Note: the PDK is modified. The flow below ran on ASAP7 with modified .lib files, in which the cells' delays, pin capacitances and power were randomly rescaled. The results are therefore not those of the original ASAP7. The other PDK files (.lef, .gds, wire RC) are unchanged.

File: src/rtl/dmem_ctrl.sv
// Data-memory stage controller: turns EX/MEM loads/stores into a req/ack memory
// transaction, stalls the pipeline while waiting, and loads the MEM/WB register.
module dmem_ctrl #(
  parameter int unsigned TIMEOUT = 16
) (
  input  logic        clk,
  input  logic        rst,
  input  logic [31:0] i_busC,
  input  logic [31:0] i_busB,
  input  logic [4:0]  i_rd,
  input  logic        i_GPRWR,
  input  logic        i_DMWR,
  input  logic        i_MTR,
  output logic        o_stall,
  output logic        mem_req,
  output logic        mem_we,
  output logic [29:0] mem_addr,
  output logic [31:0] mem_wdata,
  input  logic        mem_ack,
  input  logic [31:0] mem_rdata,
  output logic [31:0] o_busW,
  output logic [4:0]  o_rd,
  output logic        o_GPRWR,
  output logic        o_err
);

  typedef enum logic [0:0] {StIdle, StAccess} state_e;

  localparam logic [7:0] TmoLast = 8'(TIMEOUT - 1);

  state_e      state_q, state_d;
  logic [7:0]  tmo_cnt_q, tmo_cnt_d;
  logic        mem_we_q, mem_we_d;
  logic [29:0] mem_addr_q, mem_addr_d;
  logic [31:0] mem_wdata_q, mem_wdata_d;
  logic [31:0] busw_q, busw_d;
  logic [4:0]  rd_q, rd_d;
  logic        gprwr_q, gprwr_d;
  logic        err_q, err_d;

  logic memop, aligned, is_load, in_access;
  logic misaligned, tmo_hit, load_done, stall;

  assign memop      = i_DMWR | i_MTR;
  assign aligned    = (i_busC[1:0] == 2'b00);
  // Both controls set is treated as a store.
  assign is_load    = i_MTR & ~i_DMWR;
  assign in_access  = (state_q == StAccess);
  assign misaligned = ~in_access & memop & ~aligned;
  assign tmo_hit    = in_access & ~mem_ack & (tmo_cnt_q == TmoLast);
  assign load_done  = in_access & mem_ack & is_load;

  always_comb begin
    state_d     = state_q;
    tmo_cnt_d   = tmo_cnt_q;
    mem_we_d    = mem_we_q;
    mem_addr_d  = mem_addr_q;
    mem_wdata_d = mem_wdata_q;
    stall       = 1'b0;
    unique case (state_q)
      StIdle: begin
        if (memop && aligned) begin
          stall       = 1'b1;
          state_d     = StAccess;
          tmo_cnt_d   = 8'd0;
          mem_we_d    = i_DMWR;
          mem_addr_d  = i_busC[31:2];
          mem_wdata_d = i_busB;
        end
      end
      StAccess: begin
        if (mem_ack || tmo_hit) begin
          state_d = StIdle;
        end else begin
          stall     = 1'b1;
          tmo_cnt_d = tmo_cnt_q + 8'd1;
        end
      end
      default: state_d = StIdle;
    endcase
  end

  // MEM/WB register: advance when not stalled, otherwise insert a bubble.
  always_comb begin
    busw_d  = busw_q;
    rd_d    = rd_q;
    gprwr_d = 1'b0;
    err_d   = misaligned | tmo_hit;
    if (!stall) begin
      rd_d    = i_rd;
      busw_d  = load_done ? mem_rdata : i_busC;
      gprwr_d = i_GPRWR & ~misaligned & ~(tmo_hit & is_load);
    end
  end

  always_ff @(posedge clk or posedge rst) begin
    if (rst) begin
      state_q     <= StIdle;
      tmo_cnt_q   <= 8'd0;
      mem_we_q    <= 1'b0;
      mem_addr_q  <= 30'd0;
      mem_wdata_q <= 32'd0;
      busw_q      <= 32'd0;
      rd_q        <= 5'd0;
      gprwr_q     <= 1'b0;
      err_q       <= 1'b0;
    end else begin
      state_q     <= state_d;
      tmo_cnt_q   <= tmo_cnt_d;
      mem_we_q    <= mem_we_d;
      mem_addr_q  <= mem_addr_d;
      mem_wdata_q <= mem_wdata_d;
      busw_q      <= busw_d;
      rd_q        <= rd_d;
      gprwr_q     <= gprwr_d;
      err_q       <= err_d;
    end
  end

  assign o_stall   = stall;
  assign mem_req   = in_access;
  assign mem_we    = mem_we_q;
  assign mem_addr  = mem_addr_q;
  assign mem_wdata = mem_wdata_q;
  assign o_busW    = busw_q;
  assign o_rd      = rd_q;
  assign o_GPRWR   = gprwr_q;
  assign o_err     = err_q;

endmodule
File: config.mk
export PLATFORM = asap7
export DESIGN_NAME = dmem_ctrl
export DESIGN_NICKNAME = d
export VERILOG_FILES = /design/src/rtl/dmem_ctrl.sv
export SDC_FILE = /design/constraint.sdc
export NUM_CORES = 1
export LEC_CHECK = 0
export BUFFER_PORTS_ARGS = -buffer_cell BUFx2_ASAP7_75t_R
export CORE_ASPECT_RATIO = 1.5
export CORE_MARGIN = 1.5
export CORE_UTILIZATION = 47
export CORNER = TC
export CTS_CLUSTER_SIZE = 10
export DETAILED_ROUTE_END_ITERATION = 8
export PLACE_DENSITY = 0.78
export SETUP_SLACK_MARGIN = 20.0
export SYNTH_ARGS = -nofsm -noshare
export SYNTH_HDL_FRONTEND = slang
export SYNTH_SLANG_ARGS = --single-unit
export TC_NLDM_LIB_FILES = /design/modified/asap7sc7p5t_AO_RVT_TT_nldm_211120.lib /design/modified/asap7sc7p5t_INVBUF_RVT_TT_nldm_220122.lib /design/modified/asap7sc7p5t_OA_RVT_TT_nldm_211120.lib /design/modified/asap7sc7p5t_SIMPLE_RVT_TT_nldm_211120.lib /design/modified/asap7sc7p5t_SEQ_RVT_TT_nldm_220123.lib
File: constraint.sdc
# times in ps, capacitances in fF
create_clock -name clk -period 280 [get_ports clk]
set_input_delay 14 -clock clk [delete_from_list [all_inputs] [get_ports clk]]
set_output_delay 14 -clock clk [all_outputs]
set_load 2 [all_outputs]
File: asap7_excerpts/config.mk
# From asap7/config.mk (excerpt)
# A value set with ?= is a default, which the design's own settings replace.
export DONT_USE_CELLS          = *x1p*_ASAP7* *xp*_ASAP7*
export DONT_USE_CELLS          += SDF* ICG*
export IO_PLACER_H             ?= M4
export IO_PLACER_V             ?= M5
export MIN_ROUTING_LAYER       ?= M2
export MIN_CLK_ROUTING_LAYER   ?= M4
export MAX_ROUTING_LAYER       ?= M7
File: asap7_excerpts/tech.lef
# From asap7/lef/asap7_tech_1x_201209.lef (excerpt)
LAYER M1
  TYPE ROUTING ;
  DIRECTION VERTICAL ;
  PITCH 0.036 ;
  WIDTH 0.018 ;
END M1
LAYER M2
  TYPE ROUTING ;
  DIRECTION HORIZONTAL ;
  WIDTH 0.018 ;
  PITCH 0.045 0.036 ;
END M2
LAYER M3
  TYPE ROUTING ;
  DIRECTION VERTICAL ;
  PITCH 0.036 ;
  WIDTH 0.018 ;
END M3
LAYER M4
  TYPE ROUTING ;
  DIRECTION HORIZONTAL ;
  PITCH 0.048 ;
  WIDTH 0.024 ;
END M4
LAYER M5
  TYPE ROUTING ;
  DIRECTION VERTICAL ;
  PITCH 0.048 ;
  WIDTH 0.024 ;
END M5
LAYER M6
  TYPE ROUTING ;
  DIRECTION HORIZONTAL ;
  PITCH 0.064 ;
  WIDTH 0.032 ;
END M6
LAYER M7
  TYPE ROUTING ;
  DIRECTION VERTICAL ;
  PITCH 0.064 ;
  WIDTH 0.032 ;
  TYPE ROUTING ;
  DIRECTION VERTICAL ;
END M7
# From asap7/lef/asap7sc7p5t_28_R_1x_220121a.lef (excerpt)
SITE asap7sc7p5t
  CLASS CORE ;
  SIZE 0.054 BY 0.270 ;
END asap7sc7p5t
File: asap7_excerpts/setRC.tcl
# From asap7/setRC.tcl (excerpt)
# kohm/um and fF/um, for estimates until the routed wires are extracted.
set_layer_rc -layer M2 -resistance 4.62311E-02 -capacitance 1.84542E-01
set_layer_rc -layer M3 -resistance 3.63251E-02 -capacitance 1.53955E-01
set_layer_rc -layer M4 -resistance 2.03083E-02 -capacitance 1.89434E-01
set_layer_rc -layer M5 -resistance 1.93005E-02 -capacitance 1.71593E-01
set_layer_rc -layer M6 -resistance 1.18619E-02 -capacitance 1.76146E-01
set_layer_rc -layer M7 -resistance 1.25311E-02 -capacitance 1.47030E-01
set_wire_rc -signal -resistance 3.23151E-02 -capacitance 1.73323E-01
set_wire_rc -clock -resistance 5.13971E-02 -capacitance 1.44549E-01
File: asap7_excerpts/modified/cells.lib
/* modified .lib: these are not the original PDK's values */
/* An excerpt, not the whole library; the values are the modified ones that the flow read. Cells:
   for some kinds of gate, the type with the most total area after synthesis of run 1. It also
   covers part of the worst setup path after layout of run 1. Some of that path's arcs have their
   delay table, with only the index points near the path's slews and loads. Where several tables fit
   an arc's edges, the slowest sets its delay; tables that set no delay on this path are left out.
   Further tables are examples, with their first few index points only. Units and nominal
   conditions, the same in each file, are given once. Other cells, attributes and tables are
   omitted. */
/* /design/modified/asap7sc7p5t_AO_RVT_TT_nldm_211120.lib (modified) */
library (asap7sc7p5t_AO_RVT_TT_nldm_211120) {
  delay_model : table_lookup;
  capacitive_load_unit (1,ff);
  leakage_power_unit : "1pW";
  time_unit : "1ps";
  voltage_unit : "1V";
  input_threshold_pct_fall : 50;
  input_threshold_pct_rise : 50;
  nom_voltage : 0.7;
  output_threshold_pct_fall : 50;
  output_threshold_pct_rise : 50;
  slew_lower_threshold_pct_fall : 10;
  slew_lower_threshold_pct_rise : 10;
  slew_upper_threshold_pct_fall : 90;
  slew_upper_threshold_pct_rise : 90;
  lu_table_template (delay_template_7x7_x1) {
    variable_1 : input_net_transition;
    variable_2 : total_output_net_capacitance;
  }
  power_lut_template (power_template_7x7_x1) {
    variable_1 : input_transition_time;
    variable_2 : total_output_net_capacitance;
  }
  cell (AO21x1_ASAP7_75t_R) {
    area : 0.08748;
    leakage_power () {
      value : 172.293;
    }
    pin (Y) {
      direction : output;
      function : "(A1 * A2) + (B)";
      timing () {
        related_pin : "A1";
        timing_sense : positive_unate;
        timing_type : combinational;
        cell_rise (delay_template_7x7_x1) {
          index_1 ("5, 10");
          index_2 ("0.72, 1.44");
          values ( \
            "19.3528, 23.1512", \
            "20.6387, 24.4353" \
          );
        }
      }
      internal_power () {
        related_pin : "B";
        when : "(!A1 * !A2)";
        rise_power (power_template_7x7_x1) {
          index_1 ("5, 10, 20");
          index_2 ("0.72, 1.44");
          values ( \
            "0.0747933, 0.0777932", \
            "0.0717149, 0.0745454", \
            "0.0686986, 0.0710842" \
          );
        }
      }
    }
    pin (A1) {
      direction : input;
      capacitance : 0.45038;
    }
    pin (A2) {
      direction : input;
      capacitance : 0.461716;
    }
    pin (B) {
      direction : input;
      capacitance : 0.462297;
    }
  }
}
/* /design/modified/asap7sc7p5t_INVBUF_RVT_TT_nldm_220122.lib (modified) */
library (asap7sc7p5t_INVBUF_RVT_TT_nldm_211120) {
  lu_table_template (delay_template_7x7_x1) {
    variable_1 : input_net_transition;
    variable_2 : total_output_net_capacitance;
  }
  cell (BUFx12f_ASAP7_75t_R) {
    area : 0.26244;
    pin (Y) {
      direction : output;
      function : "A";
      timing () {
        related_pin : "A";
        timing_sense : positive_unate;
        timing_type : combinational;
        cell_fall (delay_template_7x7_x1) {
          index_1 ("10, 20, 40");
          index_2 ("11.52, 23.04, 46.08");
          values ( \
            "26.6348, 31.7789, 40.8623", \
            "31.1749, 36.2834, 45.3721", \
            "39.0324, 44.282, 53.4611" \
          );
        }
      }
    }
    pin (A) {
      direction : input;
      capacitance : 2.50688;
    }
  }
  cell (BUFx24_ASAP7_75t_R) {
    area : 0.4374;
    pin (Y) {
      direction : output;
      function : "A";
      timing () {
        related_pin : "A";
        timing_sense : positive_unate;
        timing_type : combinational;
        cell_fall (delay_template_7x7_x1) {
          index_1 ("20, 40, 80");
          index_2 ("23.04, 46.08, 92.16");
          values ( \
            "42.9974, 49.7245, 61.3956", \
            "52.4986, 59.2379, 70.9241", \
            "67.5315, 74.5206, 86.3517" \
          );
        }
      }
    }
    pin (A) {
      direction : input;
      capacitance : 2.51478;
    }
  }
  cell (BUFx2_ASAP7_75t_R) {
    area : 0.0729;
    leakage_power () {
      value : 158.254;
    }
    pin (Y) {
      direction : output;
      function : "A";
    }
    pin (A) {
      direction : input;
      capacitance : 0.571679;
    }
  }
  cell (INVx1_ASAP7_75t_R) {
    area : 0.04374;
    leakage_power () {
      value : 77.2498;
    }
    pin (Y) {
      direction : output;
      function : "!A";
      timing () {
        related_pin : "A";
        timing_sense : negative_unate;
        timing_type : combinational;
        cell_rise (delay_template_7x7_x1) {
          index_1 ("5, 10");
          index_2 ("0.72, 1.44");
          values ( \
            "6.14736, 8.75871", \
            "7.74243, 10.3382" \
          );
        }
      }
    }
    pin (A) {
      direction : input;
      capacitance : 0.471145;
    }
  }
}
/* /design/modified/asap7sc7p5t_OA_RVT_TT_nldm_211120.lib (modified) */
library (asap7sc7p5t_OA_RVT_TT_nldm_211120) {
  lu_table_template (delay_template_7x7_x1) {
    variable_1 : input_net_transition;
    variable_2 : total_output_net_capacitance;
  }
  power_lut_template (power_template_7x7_x1) {
    variable_1 : input_transition_time;
    variable_2 : total_output_net_capacitance;
  }
  cell (OA21x2_ASAP7_75t_R) {
    area : 0.10206;
    leakage_power () {
      value : 231.169;
    }
    pin (Y) {
      direction : output;
      function : "(A1 * B) + (A2 * B)";
      timing () {
        related_pin : "B";
        timing_sense : positive_unate;
        timing_type : combinational;
        when : "(A1 * !A2)";
        cell_rise (delay_template_7x7_x1) {
          index_1 ("20, 40");
          index_2 ("1.44, 2.88, 5.76");
          values ( \
            "26.494, 30.3476, 37.0481", \
            "30.76, 34.6604, 41.4196" \
          );
        }
      }
      internal_power () {
        related_pin : "B";
        when : "(!A1 * A2)";
        rise_power (power_template_7x7_x1) {
          index_1 ("5, 10");
          index_2 ("1.44, 2.88, 5.76");
          values ( \
            "0.169916, 0.178127, 0.186458", \
            "0.166293, 0.174257, 0.182801" \
          );
        }
      }
    }
    pin (A1) {
      direction : input;
      capacitance : 0.493669;
    }
    pin (A2) {
      direction : input;
      capacitance : 0.520553;
    }
    pin (B) {
      direction : input;
      capacitance : 0.509662;
    }
  }
}
/* /design/modified/asap7sc7p5t_SIMPLE_RVT_TT_nldm_211120.lib (modified) */
library (asap7sc7p5t_SIMPLE_RVT_TT_nldm_211120) {
  lu_table_template (delay_template_7x7_x1) {
    variable_1 : input_net_transition;
    variable_2 : total_output_net_capacitance;
  }
  cell (AND5x1_ASAP7_75t_R) {
    area : 0.11664;
    leakage_power () {
      value : 142.308;
    }
    pin (Y) {
      direction : output;
      function : "(A * B * C * D * E)";
      timing () {
        related_pin : "A";
        timing_sense : positive_unate;
        timing_type : combinational;
        cell_rise (delay_template_7x7_x1) {
          index_1 ("5, 10, 20");
          index_2 ("5.76, 11.52");
          values ( \
            "54.5134, 77.8102", \
            "55.6122, 78.8952", \
            "57.8968, 81.2128" \
          );
        }
      }
    }
    pin (A) {
      direction : input;
      capacitance : 0.530918;
    }
    pin (B) {
      direction : input;
      capacitance : 0.481692;
    }
    pin (C) {
      direction : input;
      capacitance : 0.480736;
    }
    pin (D) {
      direction : input;
      capacitance : 0.482218;
    }
    pin (E) {
      direction : input;
      capacitance : 0.520175;
    }
  }
  cell (NAND2x1_ASAP7_75t_R) {
    area : 0.08748;
    leakage_power () {
      value : 144.152;
    }
    pin (Y) {
      direction : output;
      function : "(!A) + (!B)";
      timing () {
        related_pin : "B";
        timing_sense : negative_unate;
        timing_type : combinational;
        cell_rise (delay_template_7x7_x1) {
          index_1 ("20, 40");
          index_2 ("0.72, 1.44");
          values ( \
            "19.4303, 24.4987", \
            "25.9528, 32.868" \
          );
        }
      }
    }
    pin (A) {
      direction : input;
      capacitance : 0.930772;
    }
    pin (B) {
      direction : input;
      capacitance : 0.930911;
    }
  }
  cell (NOR2x1_ASAP7_75t_R) {
    area : 0.08748;
    leakage_power () {
      value : 169.049;
    }
    pin (Y) {
      direction : output;
      function : "(!A * !B)";
      timing () {
        related_pin : "A";
        timing_sense : negative_unate;
        timing_type : combinational;
        cell_rise (delay_template_7x7_x1) {
          index_1 ("5, 10, 20");
          index_2 ("0.72, 1.44");
          values ( \
            "13.5794, 17.6844", \
            "15.7793, 19.9168", \
            "19.2723, 23.8761" \
          );
        }
      }
    }
    pin (A) {
      direction : input;
      capacitance : 1.11151;
    }
    pin (B) {
      direction : input;
      capacitance : 1.12907;
    }
  }
  cell (OR3x1_ASAP7_75t_R) {
    area : 0.08748;
    leakage_power () {
      value : 197.573;
    }
    pin (Y) {
      direction : output;
      function : "(A) + (B) + (C)";
    }
    pin (A) {
      direction : input;
      capacitance : 0.508698;
    }
    pin (B) {
      direction : input;
      capacitance : 0.475633;
    }
    pin (C) {
      direction : input;
      capacitance : 0.475879;
    }
  }
  cell (OR3x2_ASAP7_75t_R) {
    area : 0.10206;
    pin (Y) {
      direction : output;
      function : "(A) + (B) + (C)";
      timing () {
        related_pin : "A";
        timing_sense : positive_unate;
        timing_type : combinational;
        cell_fall (delay_template_7x7_x1) {
          index_1 ("20, 40");
          index_2 ("2.88, 5.76");
          values ( \
            "34.8315, 40.5303", \
            "40.0765, 45.7646" \
          );
        }
      }
    }
    pin (A) {
      direction : input;
      capacitance : 0.508656;
    }
    pin (B) {
      direction : input;
      capacitance : 0.473956;
    }
    pin (C) {
      direction : input;
      capacitance : 0.499204;
    }
  }
  cell (TIEHIx1_ASAP7_75t_R) {
    area : 0.04374;
    leakage_power () {
      value : 1.48185;
    }
    pin (H) {
      direction : output;
      function : "1";
    }
  }
  cell (XOR2x2_ASAP7_75t_R) {
    area : 0.16038;
    leakage_power () {
      value : 555.164;
    }
    pin (Y) {
      direction : output;
      function : "(A * !B) + (!A * B)";
      timing () {
        related_pin : "A";
        timing_sense : positive_unate;
        timing_type : combinational;
        when : "!B";
        cell_rise (delay_template_7x7_x1) {
          index_1 ("5, 10, 20");
          index_2 ("1.44, 2.88, 5.76");
          values ( \
            "19.4857, 22.7904, 28.4541", \
            "20.5062, 23.8086, 29.4722", \
            "22.3982, 25.6853, 31.3291" \
          );
        }
      }
    }
    pin (A) {
      direction : input;
      capacitance : 0.95767;
    }
    pin (B) {
      direction : input;
      capacitance : 1.01091;
    }
  }
}
/* /design/modified/asap7sc7p5t_SEQ_RVT_TT_nldm_220123.lib (modified) */
library (asap7sc7p5t_SEQ_RVT_TT_nldm_220123) {
  lu_table_template (delay_template_7x7) {
    variable_1 : input_net_transition;
    variable_2 : total_output_net_capacitance;
  }
  power_lut_template (passive_power_template_7x1) {
    variable_1 : input_transition_time;
  }
  cell (DFFASRHQNx1_ASAP7_75t_R) {
    area : 0.37908;
    leakage_power () {
      value : 317.411;
    }
    pin (QN) {
      direction : output;
      function : "IQN";
      timing () {
        related_pin : "CLK";
        timing_sense : non_unate;
        timing_type : rising_edge;
        cell_rise (delay_template_7x7) {
          index_1 ("10, 20, 40");
          index_2 ("1.44, 2.88");
          values ( \
            "84.9656, 97.4264", \
            "89.8897, 102.337", \
            "98.012, 110.475" \
          );
        }
      }
    }
    pin (CLK) {
      direction : input;
      capacitance : 0.453641;
      internal_power () {
        when : "(!D * !RESETN * !SETN * !QN)";
        rise_power (passive_power_template_7x1) {
          index_1 ("5, 10, 20");
          values ( \
            "0.349788, 0.345981, 0.339589" \
          );
        }
      }
    }
    pin (D) {
      direction : input;
      capacitance : 0.550445;
    }
    pin (RESETN) {
      direction : input;
      capacitance : 0.724994;
    }
    pin (SETN) {
      direction : input;
      capacitance : 1.05786;
    }
    ff (IQN,IQNN) {
      clear : "!SETN";
      clocked_on : "CLK";
      next_state : "!D";
      preset : "!RESETN";
    }
  }
}
(results with the modified .lib)
== The excerpt's cells in the synthesized netlist of run 1 ==
Cells by type
  DFFASRHQNx1: number 111, area of all instances 42.078 µm²
  OA21x2: number 100, area of all instances 10.206 µm²
  AO21x1: number 69, area of all instances 6.036 µm²
  NAND2x1: number 66, area of all instances 5.774 µm²
  INVx1: number 109, area of all instances 4.768 µm²
  AND5x1: number 32, area of all instances 3.732 µm²
  BUFx2: number 34, area of all instances 2.479 µm²
  OR3x1: number 4, area of all instances 0.350 µm²
  BUFx12f: number 1, area of all instances 0.262 µm²
  NOR2x1: number 3, area of all instances 0.262 µm²
  XOR2x2: number 1, area of all instances 0.160 µm²
  TIEHIx1: number 1, area of all instances 0.044 µm²
  types not in the excerpt (15): number 36, area of all instances 4.228 µm²
  total: number 567, area of all instances 80.380 µm²

== Cell delays on the worst setup path of the routed design of run 1 ==
Loads are pin plus wire capacitance. Wire resistance can move a delay away from a plain table lookup.
Start of the path
  kind: reg2reg
  launch clock arrival: 90.1 ps
Arc by arc
  DFFASRHQNx1: timing arc CLK to QN, transitions rise to rise, wire delay to the input 0.0 ps, input transition 39.5 ps, output load 2.46 fF, arc delay 106.6 ps, output arrival 196.7 ps
  OAI21x1: timing arc B to Y, transitions rise to fall, wire delay to the input 0.2 ps, input transition 52.4 ps, output load 1.53 fF, arc delay 22.7 ps, output arrival 219.5 ps
  OR3x2: timing arc A to Y, transitions fall to fall, wire delay to the input 0.2 ps, input transition 25.2 ps, output load 4.16 fF, arc delay 38.5 ps, output arrival 258.1 ps
  BUFx3: timing arc A to Y, transitions fall to fall, wire delay to the input 0.3 ps, input transition 21.6 ps, output load 2.61 fF, arc delay 31.5 ps, output arrival 290.0 ps
  BUFx12f: timing arc A to Y, transitions fall to fall, wire delay to the input 0.2 ps, input transition 14.2 ps, output load 21.93 fF, arc delay 31.8 ps, output arrival 322.1 ps
  BUFx24: timing arc A to Y, transitions fall to fall, wire delay to the input 1.8 ps, input transition 27.4 ps, output load 12.32 fF, arc delay 42.5 ps, output arrival 366.4 ps
  NAND2x1: timing arc B to Y, transitions fall to rise, wire delay to the input 3.7 ps, input transition 21.1 ps, output load 1.25 fF, arc delay 23.5 ps, output arrival 393.6 ps
  OA21x2: timing arc B to Y, transitions rise to rise, wire delay to the input 0.2 ps, input transition 25.9 ps, output load 0.88 fF, arc delay 26.3 ps, output arrival 420.1 ps
At the end point
  arrival time: 420.1 ps
  required time: 351.3 ps
  setup slack: -68.8 ps

(results with the modified .lib)
==> results of run 1 <==
[worst max path at each step]
stage	start	to	slack, ps	cells after the start
final	mem_req$_DFF_PP0_	mem_addr[23]$_DFFE_PP0P_	-69	7
after global routing	mem_req$_DFF_PP0_	o_stall	-81	5
after CTS	tmo_cnt_q[6]$_DFFE_PP0P_	o_stall	-68	5
after detailed placement	mem_req$_DFF_PP0_	mem_addr[3]$_DFFE_PP0P_	-42	5
after global placement	mem_req$_DFF_PP0_	mem_addr[8]$_DFFE_PP0P_	-36	5
after floorplan	mem_req$_DFF_PP0_	o_busW[0]$_DFFE_PP0N_	-34	7
[worst reg2reg max path, delay by kind of cell, from the launching register on]
| family | cells | stage delay (ps) |
|---|---|---|
| compound gates | 2 | 49 |
| buf+inv | 3 | 108 |
| flops | 1 | 107 |
| simple gates | 2 | 66 |
[power by group through the flow]
stage / Combinational, mW / Sequential (mW) / Clock [mW]
after floorplan: 0.298 / 0.742 / 0
after global placement: 0.466 / 0.744 / 0
after detailed placement: 0.471 / 0.744 / 0
after CTS: 0.548 / 0.725 / 0.241
after global routing: 0.771 / 0.729 / 0.254
final: 0.749 / 0.726 / 0.246
[flip-flops by register name (all words and copies together), names as in the netlist]
| register | cells |
|---|---|
| mem_req | 1 |
| mem_we | 1 |
| mem_addr | 30 |
| tmo_cnt_q | 8 |
| o_err | 1 |
| o_rd | 5 |
| mem_wdata | 32 |
| o_GPRWR | 1 |
| o_busW | 32 |
[timing repair]
| action | CTS | global route |
|---|---|---|
| endpoints found under the setup margin | 113 | 175 |
| hold endpoints to repair | 215 | 86 |
| resized for setup | 39 | 84 |
| setup buffers | 11 | 56 |
| pin swaps | 13 | 3 |
| hold buffers | 206 | 125 |
| cloned | 6 | 17 |
[layout by cell type, fill, tap and decap left out, types with 2 or more instances in the layout]
master | synthesis | final
BUFx2 | 34 | 503
BUFx3 | 3 | 116
DFFASRHQNx1 | 111 | 111
TIEHIx1 | 1 | 111
INVx1 | 109 | 108
OA21x2 | 100 | 100
AO21x1 | 69 | 69
NAND2x1 | 66 | 45
AND5x1 | 32 | 32
NAND2x2 | 1 | 22
BUFx6f | 7 | 17
BUFx12f | 1 | 12
BUFx4 | 0 | 10
BUFx16f | 0 | 7
OAI21x1 | 5 | 5
AND3x1 | 5 | 5
BUFx4f | 0 | 4
NOR2x1 | 3 | 3
OR4x1 | 3 | 3
OR3x1 | 4 | 3
AND4x1 | 2 | 2
OR4x2 | 2 | 2
INVx6 | 0 | 2
INVx5 | 0 | 2
BUFx24 | 0 | 2
[area by class of cell]
cell class / count / area, um^2 / share of cell area
clock buffer: 9 / 0.9185 / 0.006377
clock inverter: 7 / 0.8602 / 0.005972
inverter: 109 / 4.841 / 0.03361
multi-input combinational: 301 / 30.76 / 0.2136
sequential: 111 / 42.08 / 0.2921
tap: 116 / 3.383 / 0.02348
tie: 111 / 4.855 / 0.03371
timing repair buffer: 663 / 56.34 / 0.3911
[layer usage]
layer | vias to the layer above | track usage | part of all wire
M1 | 3218 | - | -
M2 | 4706 | 0.2292 | 0.25
M3 | 1018 | 0.2487 | 0.54
M4 | 197 | 0.02841 | 0.13
M5 | 0 | 0.04496 | 0.073
M6 | 0 | 0 | 0
M7 | - | 0 | 0
[logic make-up after synthesis]
kind of cell	share of synthesized area
AO/OA/AOI/OAI	0.2155
buffers and inverters	0.1094
AND/OR/NAND/NOR	0.1491
flip-flops	0.5235
XOR/XNOR	0.001995
other	0.0005442
[stage by stage]
step / hold slack, ps / worst slack [ps] / instances / power (mW) / utilization
floorplan: 11.28 / -33.71 / 677 / 1.040 / -
global route: 1.297 / -81.38 / 1427 / 1.754 / 0.8646
detailed placement: 32.33 / -42.48 / 994 / 1.215 / 0.6259
global placement: 32.40 / -35.80 / 994 / 1.210 / 0.6259
finish: 3.521 / -68.85 / 1427 / 1.720 / 0.8646
CTS: -42.00 / -67.95 / 1230 / 1.514 / 0.7409
==> metrics.log, run 1 <==
[metrics] status: finished with violations
[metrics] violated checks: negative setup slack
[metrics] part of the power in registers: 0.422
[metrics] switching part of the total power: 0.3041
[metrics] Req. time, crit path: around 350 ps
[metrics] total wire length: 3.270 mm
[metrics] maximum root-to-sink buffer count: 2
[metrics] Crit Path Class: flip-flop to flip-flop
[metrics] TritonCTS clock tree: done
[metrics] total iterations of the first detailed-routing run: 4
[metrics] FF-to-FF setup slack: -69 ps
[metrics] effective utilization at floorplan: 0.4825
[metrics] overall die height: 19.02 um
[metrics] number of storage elements in the synthesis netlist: 111
[metrics] most common cell in the netlist: DFFASRHQNx1
[metrics] class of the most critical hold timing path: primary input to flip-flop
[metrics] count of distinct cell types in the synthesized netlist: 27
[metrics] worst vdd ir: around 6.3 mV
[metrics] via count: 9139
[metrics] mean area per synthesized cell: 0.1418 um^2
[metrics] Critical-path top delay cell: DFFASRHQNx1
[metrics] Startpoint Class: flip-flop
[metrics] Die Span X: 13.68 um
[metrics] Vias per Instance: 6.404
[metrics] post-detailed-route wirelength per cell: around 2.3 um
[metrics] part of the power in combinational logic: 0.435
[metrics] number of cells produced by synthesis: 567
[metrics] setup violation total in the final timing report: between 100 and 150
[metrics] number of buffers created by CTS: 9
[metrics] Commonest cells post-synth: DFFASRHQNx1, INVx1, OA21x2
[metrics] cell taking the most area after synthesis: DFFASRHQNx1
[metrics] area of the die: 260.1 um^2
[metrics] # nets final: 1413
[metrics] Routed M2 length: 823 um
[metrics] share of the yosys chip area belonging to registers: 0.5235
[metrics] master cell of the clock root buffer: BUFx4
[metrics] yosys warns: 1
[metrics] number of global-route vias before repair: ~7300
[metrics] Crit Reg-Reg Endpoint: mem_addr[23]$_DFFE_PP0P_
[metrics] relative slew slack: 0.3073
[metrics] io pins: 211
[metrics] hold violation total from the final report: 0
[metrics] Power Internal: 1.197 mW
[metrics] Leakage: about 150 nW
[metrics] number of inserted filler cells in the final layout: about 560
[metrics] largest driver fanout on the critical path: 8
[metrics] first-iteration detailed-routing DRC count: 138
[metrics] DRC viols: 0
[metrics] number of nets still failing antenna checks after routing: 0
[metrics] half-perimeter wire length after placement: about 1.5 mm
[metrics] measured slew at the worst slew-check pin: 221.7 ps
[metrics] wire length of the first global-routing pass: 3.786 mm
[metrics] element type at the critical path end: flip-flop
[metrics] final setup slack of the worst path: -68.85 ps
[metrics] PD cells: about 12000 nW/um^2
[metrics] clock network latency to the later pin of the worst-skew pair: between 90 and 100 ps
[metrics] time the final worst path needs with I/O delays and setup: 348.8 ps
[metrics] portion of total power attributed to the clock network: 0.143
[metrics] Congestion Overflow GR: 0
[metrics] maximum number of pins on one net before global-route repair: 67
[metrics] # rows: 58
[metrics] highest attainable clock frequency: 2867 MHz
[metrics] launch instance of the worst register-to-register path: mem_req$_DFF_PP0_
[metrics] endpoint of the worst hold path: mem_wdata[29]$_DFFE_PP0P_
[metrics] fraction of final layout cells with drive strength greater than 1: 0.6201
[metrics] cell area after placement: 104.3 um^2
[metrics] share of the clock period used by the worst path after layout: 1.246
[metrics] async set or reset register ratio after synthesis: 1.000
[metrics] GP Congestion: 0.5364
[metrics] Core Box Area: roughly 170 um^2
[metrics] number of stages on the worst hold path: 5
[metrics] clock transition at the registers of the reported paths: 41 ps
[metrics] worst min-delay path startpoint: i_busB[29]
[metrics] final slew viol count: 0
[metrics] family with the most delay on the worst path: flip-flops
[metrics] CP Buf/Inv Count: 3
[metrics] Worst Reg-to-Reg Cells: 7
[metrics] Antenna diodes: 0
[metrics] sum of M3 wire segment lengths after detailed routing: around 1.8 mm
[metrics] cell-by-cell trace of the critical path: OAI21x1 -> OR3x2 -> BUFx3 -> BUFx12f -> BUFx24 -> NAND2x1 -> OA21x2
[metrics] largest cells by area after synthesis: DFFASRHQNx1, OA21x2, AO21x1
[metrics] M4 WL post-DR: 430 um
[metrics] RSZ-0062 raised after global routing: yes
[metrics] accumulated negative setup slack: -5240 ps
[metrics] Worst Clk Skew: ~7.7 ps
[metrics] share of Yosys cell area claimed by the top area cell type: 0.5235
[metrics] sink count of the clock tree: 111
[metrics] netlist area before placement: 80.38 um^2
[metrics] number of violations of the max-capacitance limit: 0
[metrics] CP arrival: between 400 and 500 ps
[metrics] Max H-tree Level: 3
[metrics] net switching component of the power: approximately 520 uW
[metrics] Layout area overhead: 79.19%
[metrics] total routing resource utilization after global routing: 0.1135
[metrics] delay contributed by the slowest stage of the critical path: between 100 and 150 ps
[metrics] Final Cell Area: 144.0 um^2
[metrics] number of buffers added on ports: 210
[metrics] prevailing post-synth register cell: DFFASRHQNx1
Note: power is estimated with default switching activity, not from simulation.
==> run 2: changes to the inputs <==
- CORE_UTILIZATION: 47 -> 30
- PLACE_DENSITY: 0.78 -> 0.55
(results with the modified .lib)
==> metrics.log, run 2 (synthesis gave the netlist of run 1 again) <==
[metrics] status: finished with violations
[metrics] Worst Clk Skew: 8.371 ps (+0.7096 ps)
[metrics] RSZ-0062 raised after global routing: yes
[metrics] total iterations of the first detailed-routing run: 4 (unchanged)
[metrics] class of the most critical hold timing path: primary input to async pin
[metrics] number of buffers created by CTS: 9 (unchanged)
[metrics] area of the die: 377.1 um^2 (+45%)
[metrics] maximum root-to-sink buffer count: 2 (unchanged)
[metrics] final design utilization: 0.5758 (-0.2888)
[metrics] critical path launch point: mem_req$_DFF_PP0_
[metrics] highest attainable clock frequency: 2787 MHz (-2.8%)
[metrics] GP Congestion: 0.5366 (about the same)
[metrics] clock network latency to the later pin of the worst-skew pair: 96 ps (+4 ps)
[metrics] Crit Path Class: flip-flop to flip-flop
[metrics] DRC viols: 0 (unchanged)
[metrics] worst vdd ir: 3.463 mV (-45%)
[metrics] most frequent cell on the critical path: BUFx12f
[metrics] setup violation total in the final timing report: 113 (+0.89%)
[metrics] TritonCTS clock tree: done
[metrics] number of inserted filler cells in the final layout: 1264 (+130%)
[metrics] # rows: 73 (+26%)
[metrics] commonest cells after routing, fill and taps aside: BUFx2, BUFx3, DFFASRHQNx1, TIEHIx1, INVx1
[metrics] measured slew at the worst slew-check pin: 197.7 ps (-23.99 ps)
[metrics] launch instance of the worst register-to-register path: mem_req$_DFF_PP0_
[metrics] most common library cell in the layout ignoring fill and taps: BUFx2
[metrics] io pins: 211 (unchanged)
[metrics] Die Span X: 16.36 um (+20%)
[metrics] total routing resource utilization after global routing: 0.08229 (-0.03122)
[metrics] number of global-route vias before repair: 7385 (+0.93%)
[metrics] Layout area overhead: 88.34%
[metrics] time the final worst path needs with I/O delays and setup: 358.8 ps (+9.960 ps)
[metrics] Congestion Overflow GR: 0 (unchanged)
[metrics] clock transition at the registers of the reported paths: 40 ps (about the same)
[metrics] Critical-path top delay cell: DFFASRHQNx1
[metrics] delay contributed by the slowest stage of the critical path: 106 ps (about the same)
[metrics] CP arrival: 451 ps (+31 ps)
[metrics] relative slew slack: 0.3823 (+0.07496)
[metrics] M4 WL post-DR: 306 um (-29%)
[metrics] placed cell count: 1022 (+2.8%)
[metrics] number of violations of the max-capacitance limit: 0 (unchanged)
[metrics] number of nets still failing antenna checks after routing: 0 (unchanged)
[metrics] maximum number of pins on one net before global-route repair: 35 (-48%)
[metrics] final setup slack of the worst path: -78.81 ps (-9.960 ps)
[metrics] overall die height: 23.05 um (+21%)
[metrics] number of buffers added on ports: 210 (unchanged)
[metrics] Routed M2 length: 1.011 mm (+23%)
[metrics] sum of M3 wire segment lengths after detailed routing: 1.591 mm (-11%)
[metrics] Max H-tree Level: 3 (unchanged)
[metrics] via count: 8759 (-4.2%)
[metrics] final slew viol count: 0 (unchanged)
[metrics] sink count of the clock tree: 111 (unchanged)
[metrics] Post-Place Worst Slack: -46.25 ps (-3.769 ps)
[metrics] half-perimeter wire length after placement: 1.647 mm (+6.3%)
[metrics] cell-by-cell trace of the critical path: OAI21x1 -> OR3x2 -> BUFx6f -> BUFx12f -> BUFx12f -> BUFx6f -> BUFx12f -> AO21x1 -> OA21x2
[metrics] violated checks: negative setup slack
[metrics] post-detailed-route wirelength per cell: 2.041 um (-11%)
[metrics] first-iteration detailed-routing DRC count: 204 (+48%)
[metrics] master cell of the clock root buffer: BUFx4
[metrics] Core Box Area: 262.9 um^2 (+58%)
[metrics] final instance count without filler cells: 1494 (+4.7%)
[metrics] wire length of the first global-routing pass: 3.885 mm (+2.6%)
[metrics] effective utilization at floorplan: 0.3058 (-0.1767)
[metrics] Vias per Instance: 5.863 (-8.5%)
[metrics] Antenna diodes: 0 (unchanged)
[metrics] PD cells: 11490 nW/um^2 (-3.8%)
[metrics] largest driver fanout on the critical path: 9 (+1)
[metrics] share of the clock period used by the worst path after layout: 1.281 (+0.03557)
[metrics] Startpoint Class: flip-flop
[metrics] element type at the critical path end: flip-flop
[metrics] Req. time, crit path: 372 ps (+21 ps)
[metrics] fraction of final layout cells with drive strength greater than 1: 0.6372 (+0.01710)
[metrics] post-route worst hold slack: 5.749 ps (+2.228 ps)
[metrics] hold violation total from the final report: 0 (unchanged)
[metrics] Leakage: 166.4 nW (+10%)
[metrics] # nets final: 1451 (+2.7%)
[metrics] total wire length: 3.049 mm (-6.8%)
run 2: cell types whose count changed in the layout (fill, tap and decap cells not counted), moves of 2 or more:
| cell | change |
|---|---|
| BUFx12f | +14 |
| INVx5 | -2 |
| BUFx3 | +39 |
| BUFx2 | -16 |
| BUFx6f | +5 |
| INVx6 | -2 |
| BUFx4f | -4 |
| NAND2x2 | +9 |
| NAND2x1 | -9 |
| INVx3 | +3 |
run 2: worst paths after layout:
| kind | end | slack [ps] | cells past startpoint |
|---|---|---|---|
| max in group asynchronous | tmo_cnt_q[1]$_DFFE_PP0P_ | 182 | 6 |
| worst max register to register | o_busW[18]$_DFFE_PP0N_ | -79 | 9 |
| worst max-delay path | o_busW[18]$_DFFE_PP0N_ | -79 | 9 |
| min in group clk | o_GPRWR$_DFF_PP0_ | 11 | 5 |
| worst min register to register | mem_addr[10]$_DFFE_PP0P_ | 94 | 2 |
| worst min-delay path | mem_req$_DFF_PP0_ | 6 | 6 |
run 2: metrics by stage:
| stage | setup TNS (ps) | cell area [um^2] | power, mW |
|---|---|---|---|
| 6_report | -6641 | 151.4 | 1.739 |
| 5_1_grt | -7300 | 151.4 | 1.794 |
| 4_1_cts | -4329 | 127.1 | 1.549 |
| 3_5_place_dp | -3759 | 105.0 | 1.214 |
| 3_3_place_gp | -3330 | 105.0 | 1.212 |
| 2_1_floorplan | -2503 | 85.61 | 1.040 |
run 2: routing by layer:
| layer | GRT usage | share of wire | up-vias |
|---|---|---|---|
| M1 | - | - | 3293 |
| M2 | 0.1632 | 0.33 | 4727 |
| M3 | 0.1734 | 0.52 | 605 |
| M4 | 0.03031 | 0.10 | 134 |
| M5 | 0.03469 | 0.046 | 0 |
| M6 | 0 | 0 | 0 |
| M7 | 0 | 0 | - |
run 2: worst max-delay path, delay by kind of cell, from the launching register on:
family / cells / cell delay (ps)
AND/OR/NAND/NOR: 1 / 38
flip-flops: 1 / 106
AO/OA/AOI/OAI: 3 / 62
buffers and inverters: 5 / 144
run 2: timing repair:
item                       4_1_cts  5_1_grt
hold endpoints to repair       219      104
pin swaps                       23       39
gates cloned                    12       19
hold buffers                   213      142
resized for setup               95      110
setup endpoints to repair      168      189
setup buffers                   10       64
run 2: layout make-up:
| cell class | instances | area [um^2] | area share |
|---|---|---|---|
| well taps | 146 | 4.257 | 0.02812 |
| clock buffers | 9 | 0.9185 | 0.006068 |
| multi-input cells | 301 | 31.29 | 0.2067 |
| inverters | 109 | 4.826 | 0.03188 |
| tie cells | 111 | 4.855 | 0.03207 |
| flip-flops and latches | 111 | 42.08 | 0.2780 |
| clock inverters | 6 | 0.4228 | 0.002793 |
| repair buffers | 701 | 62.74 | 0.4144 |
run 2: where the power goes:
group | internal (mW) | total, mW | switching (mW)
sequential | 0.678 | 0.722 | 0.0439
combinational | 0.482 | 0.787 | 0.305
clock | 0.0738 | 0.229 | 0.156
total | 1.23 | 1.74 | 0.505
==> run 3: changes to the inputs <==
- HOLD_SLACK_MARGIN: not set -> 5.0
- SETUP_SLACK_MARGIN: 20.0 -> not set
(results with the modified .lib)
==> metrics.log, run 3 (synthesis gave the netlist of run 1 again) <==
[metrics] status: finished with violations
[metrics] violated checks: negative setup slack
[metrics] total power after layout: 1.644 mW (-5.5%)
[metrics] commonest cells after routing, fill and taps aside: BUFx2, DFFASRHQNx1, TIEHIx1, INVx1, OA21x2
[metrics] Layout area overhead: 81.10%
[metrics] maximum root-to-sink buffer count: 2 (unchanged)
[metrics] part of the power in combinational logic: 0.407 (-0.046)
[metrics] Critical-path top delay cell: DFFASRHQNx1
[metrics] final slew viol count: 0 (unchanged)
[metrics] Routed M2 length: 991 um (-2.0%)
[metrics] io pins: 211 (unchanged)
[metrics] wire length of the first global-routing pass: 3.824 mm (-1.6%)
[metrics] Final Cell Area: 145.6 um^2 (-3.8%)
[metrics] setup violation total in the final timing report: 113 (unchanged)
[metrics] first-iteration detailed-routing DRC count: 96 (-53%)
[metrics] overall die height: 23.05 um (unchanged)
[metrics] portion of total power attributed to the clock network: 0.144 (+0.012)
[metrics] switching part of the total power: 0.3002 (+0.01004)
[metrics] Crit Reg-Reg Endpoint: o_rd[1]$_DFFE_PP0N_
[metrics] total routing resource utilization after global routing: 0.07999 (-0.002298)
[metrics] time the final worst path needs with I/O delays and setup: 375.9 ps (+17.07 ps)
[metrics] relative slew slack: 0.3069 (-0.07545)
[metrics] Max H-tree Level: 3 (unchanged)
[metrics] half-perimeter wire length after placement: 1.704 mm (+3.5%)
[metrics] launch instance of the worst register-to-register path: mem_req$_DFF_PP0_
[metrics] cell-by-cell trace of the critical path: BUFx3 -> OR2x2 -> AO31x2 -> NAND2x2 -> BUFx6f -> BUFx3 -> BUFx6f -> BUFx6f -> BUFx6f -> OA21x2
[metrics] measured slew at the worst slew-check pin: 221.8 ps (+24.14 ps)
[metrics] TritonCTS clock tree: done
[metrics] number of violations of the max-capacitance limit: 0 (unchanged)
[metrics] total iterations of the first detailed-routing run: 4 (unchanged)
[metrics] Core Box Area: 262.9 um^2 (unchanged)
[metrics] number of nets still failing antenna checks after routing: 0 (unchanged)
[metrics] highest attainable clock frequency: 2660 MHz (-4.5%)
[metrics] share of the clock period used by the worst path after layout: 1.342 (+0.06097)
[metrics] Vias per Instance: 5.884 (+0.36%)
[metrics] RSZ-0062 raised after global routing: yes
[metrics] area of the die: 377.1 um^2 (unchanged)
[metrics] M4 WL post-DR: 277 um (-9.5%)
[metrics] net switching component of the power: 493.5 uW (-2.2%)
[metrics] largest driver fanout on the critical path: 5 (-4)
[metrics] # nets final: 1405 (-3.2%)
[metrics] Congestion Overflow GR: 0 (unchanged)
[metrics] Crit Path Class: flip-flop to flip-flop
[metrics] cell area after placement: 105.3 um^2 (+0.25%)
[metrics] part of the power in registers: 0.449 (+0.034)
[metrics] number of global-route vias before repair: 7348 (-0.50%)
[metrics] Antenna diodes: 0 (unchanged)
[metrics] via count: 8526 (-2.7%)
[metrics] CP arrival: 450 ps (about the same)
[metrics] master cell of the clock root buffer: BUFx4
[metrics] final setup slack of the worst path: -95.88 ps (-17.07 ps)
[metrics] most common library cell in the layout ignoring fill and taps: BUFx2
[metrics] Worst Clk Skew: 7.658 ps (-0.7130 ps)
[metrics] endpoint of the worst hold path: o_GPRWR$_DFF_PP0_
[metrics] clock network latency to the later pin of the worst-skew pair: 94 ps (-2 ps)
[metrics] sink count of the clock tree: 111 (unchanged)
[metrics] number of inserted filler cells in the final layout: 1330 (+5.2%)
[metrics] number of buffers added on ports: 210 (unchanged)
[metrics] worst vdd ir: 3.412 mV (-1.5%)
[metrics] number of buffers created by CTS: 9 (unchanged)
[metrics] worst min-delay path startpoint: i_DMWR
[metrics] Worst Reg-to-Reg Cells: 10 (+1)
[metrics] most frequent cell on the critical path: BUFx6f
[metrics] element type at the critical path end: flip-flop
[metrics] Power Internal: 1.150 mW (-6.8%)
[metrics] maximum number of pins on one net before global-route repair: 37 (+5.7%)
[metrics] fraction of final layout cells with drive strength greater than 1: 0.6355 (-0.001784)
[metrics] number of stages on the worst hold path: 5
[metrics] hold violation total from the final report: 0 (unchanged)
[metrics] post-detailed-route wirelength per cell: 1.986 um (-2.7%)
[metrics] Die Span X: 16.36 um (unchanged)
[metrics] class of the most critical hold timing path: primary input to flip-flop
[metrics] PD cells: 11290 nW/um^2 (-1.7%)
[metrics] # rows: 73 (unchanged)
[metrics] total wire length: 2.877 mm (-5.6%)
[metrics] GP Congestion: 0.5444 (+1.5%)
[metrics] delay contributed by the slowest stage of the critical path: 106 ps (about the same)
[metrics] FF-to-FF setup slack: -96 ps (-17 ps)
[metrics] Leakage: 152.8 nW (-8.1%)
[metrics] clock transition at the registers of the reported paths: 43 ps (+3 ps)
[metrics] Startpoint Class: flip-flop
[metrics] sum of M3 wire segment lengths after detailed routing: 1.462 mm (-8.1%)
[metrics] Req. time, crit path: 354 ps (-18 ps)
[metrics] DRC viols: 0 (unchanged)
[metrics] effective utilization at floorplan: 0.3058 (unchanged)
[run 3: cell count changes in the layout (fill, tap and decap cells not counted), moves of 4 or more]
| cell | delta |
|---|---|
| NAND2x2 | +14 |
| BUFx3 | -120 |
| BUFx12f | +6 |
| BUFx2 | +74 |
| BUFx4 | +5 |
| NAND2x1 | -14 |
| BUFx6f | -4 |
| BUFx4f | +4 |
| BUFx16f | -8 |
[run 3: layer usage]
metal	global-route usage	up-vias	share of wire
M1	-	3202	-
M7	0	-	0
M3	0.1674	592	0.51
M5	0.02826	0	0.050
M6	0	0	0
M4	0.02727	128	0.096
M2	0.1670	4604	0.34
[run 3: metrics by stage]
step | instances | hold WS (ps) | setup slack [ps] | utilization | setup TNS (ps)
2_1_floorplan | 677 | 11.28 | -33.71 | - | -2503
3_3_place_gp | 1029 | 29.93 | -29.45 | 0.4005 | -1928
3_5_place_dp | 1029 | 29.92 | -35.06 | 0.4005 | -2296
4_1_cts | 1284 | -35.23 | -99.13 | 0.4874 | -4997
5_1_grt | 1449 | 6.011 | -108.9 | 0.5537 | -7890
6_report | 1449 | 12.51 | -95.88 | 0.5537 | -7021
[run 3: power by group through the flow]
stage | Combinational (mW) | Sequential [mW] | Clock [mW]
2_1_floorplan | 0.298 | 0.742 | 0
3_3_place_gp | 0.468 | 0.744 | 0
3_5_place_dp | 0.470 | 0.744 | 0
4_1_cts | 0.570 | 0.727 | 0.242
5_1_grt | 0.700 | 0.743 | 0.255
6_report | 0.670 | 0.738 | 0.236
[run 3: critical path: cells and delay by family, from the launching register on]
family | cells | cell delay (ps)
and+or+nand+nor | 2 | 42
buffers and inverters | 6 | 153
AOI/OAI and AO/OA | 2 | 51
DFF | 1 | 106
[run 3: final cells by class]
cell class | instances | area, um^2 | share of cell area
clock inverter | 7 | 0.5686 | 0.003906
clock buffer | 9 | 0.9185 | 0.006310
tap | 146 | 4.257 | 0.02925
timing repair buffer | 655 | 55.96 | 0.3844
inverter | 109 | 4.841 | 0.03325
tie | 111 | 4.855 | 0.03335
sequential | 111 | 42.08 | 0.2891
multi-input combinational | 301 | 32.09 | 0.2205
[run 3: how the worst max path moves through the flow]
| stage | from | to |
|---|---|---|
| 6_report | mem_req$_DFF_PP0_ | o_rd[1]$_DFFE_PP0N_ |
| 2_1_floorplan | mem_req$_DFF_PP0_ | o_busW[0]$_DFFE_PP0N_ |
| 4_1_cts | mem_req$_DFF_PP0_ | o_stall |
| 3_5_place_dp | mem_req$_DFF_PP0_ | o_busW[5]$_DFFE_PP0N_ |
| 5_1_grt | mem_req$_DFF_PP0_ | o_stall |
| 3_3_place_gp | mem_req$_DFF_PP0_ | o_busW[19]$_DFFE_PP0N_ |
[run 3: what timing repair did]
| action | 4_1_cts | 5_1_grt |
|---|---|---|
| resized for setup | 68 | 96 |
| gates cloned | 15 | 13 |
| endpoints found under the hold margin | 219 | 102 |
| setup buffers | 10 | 13 |
| hold buffers | 215 | 142 |
| pin swaps | 4 | 24 |
| endpoints found under the setup margin | 113 | 117 |
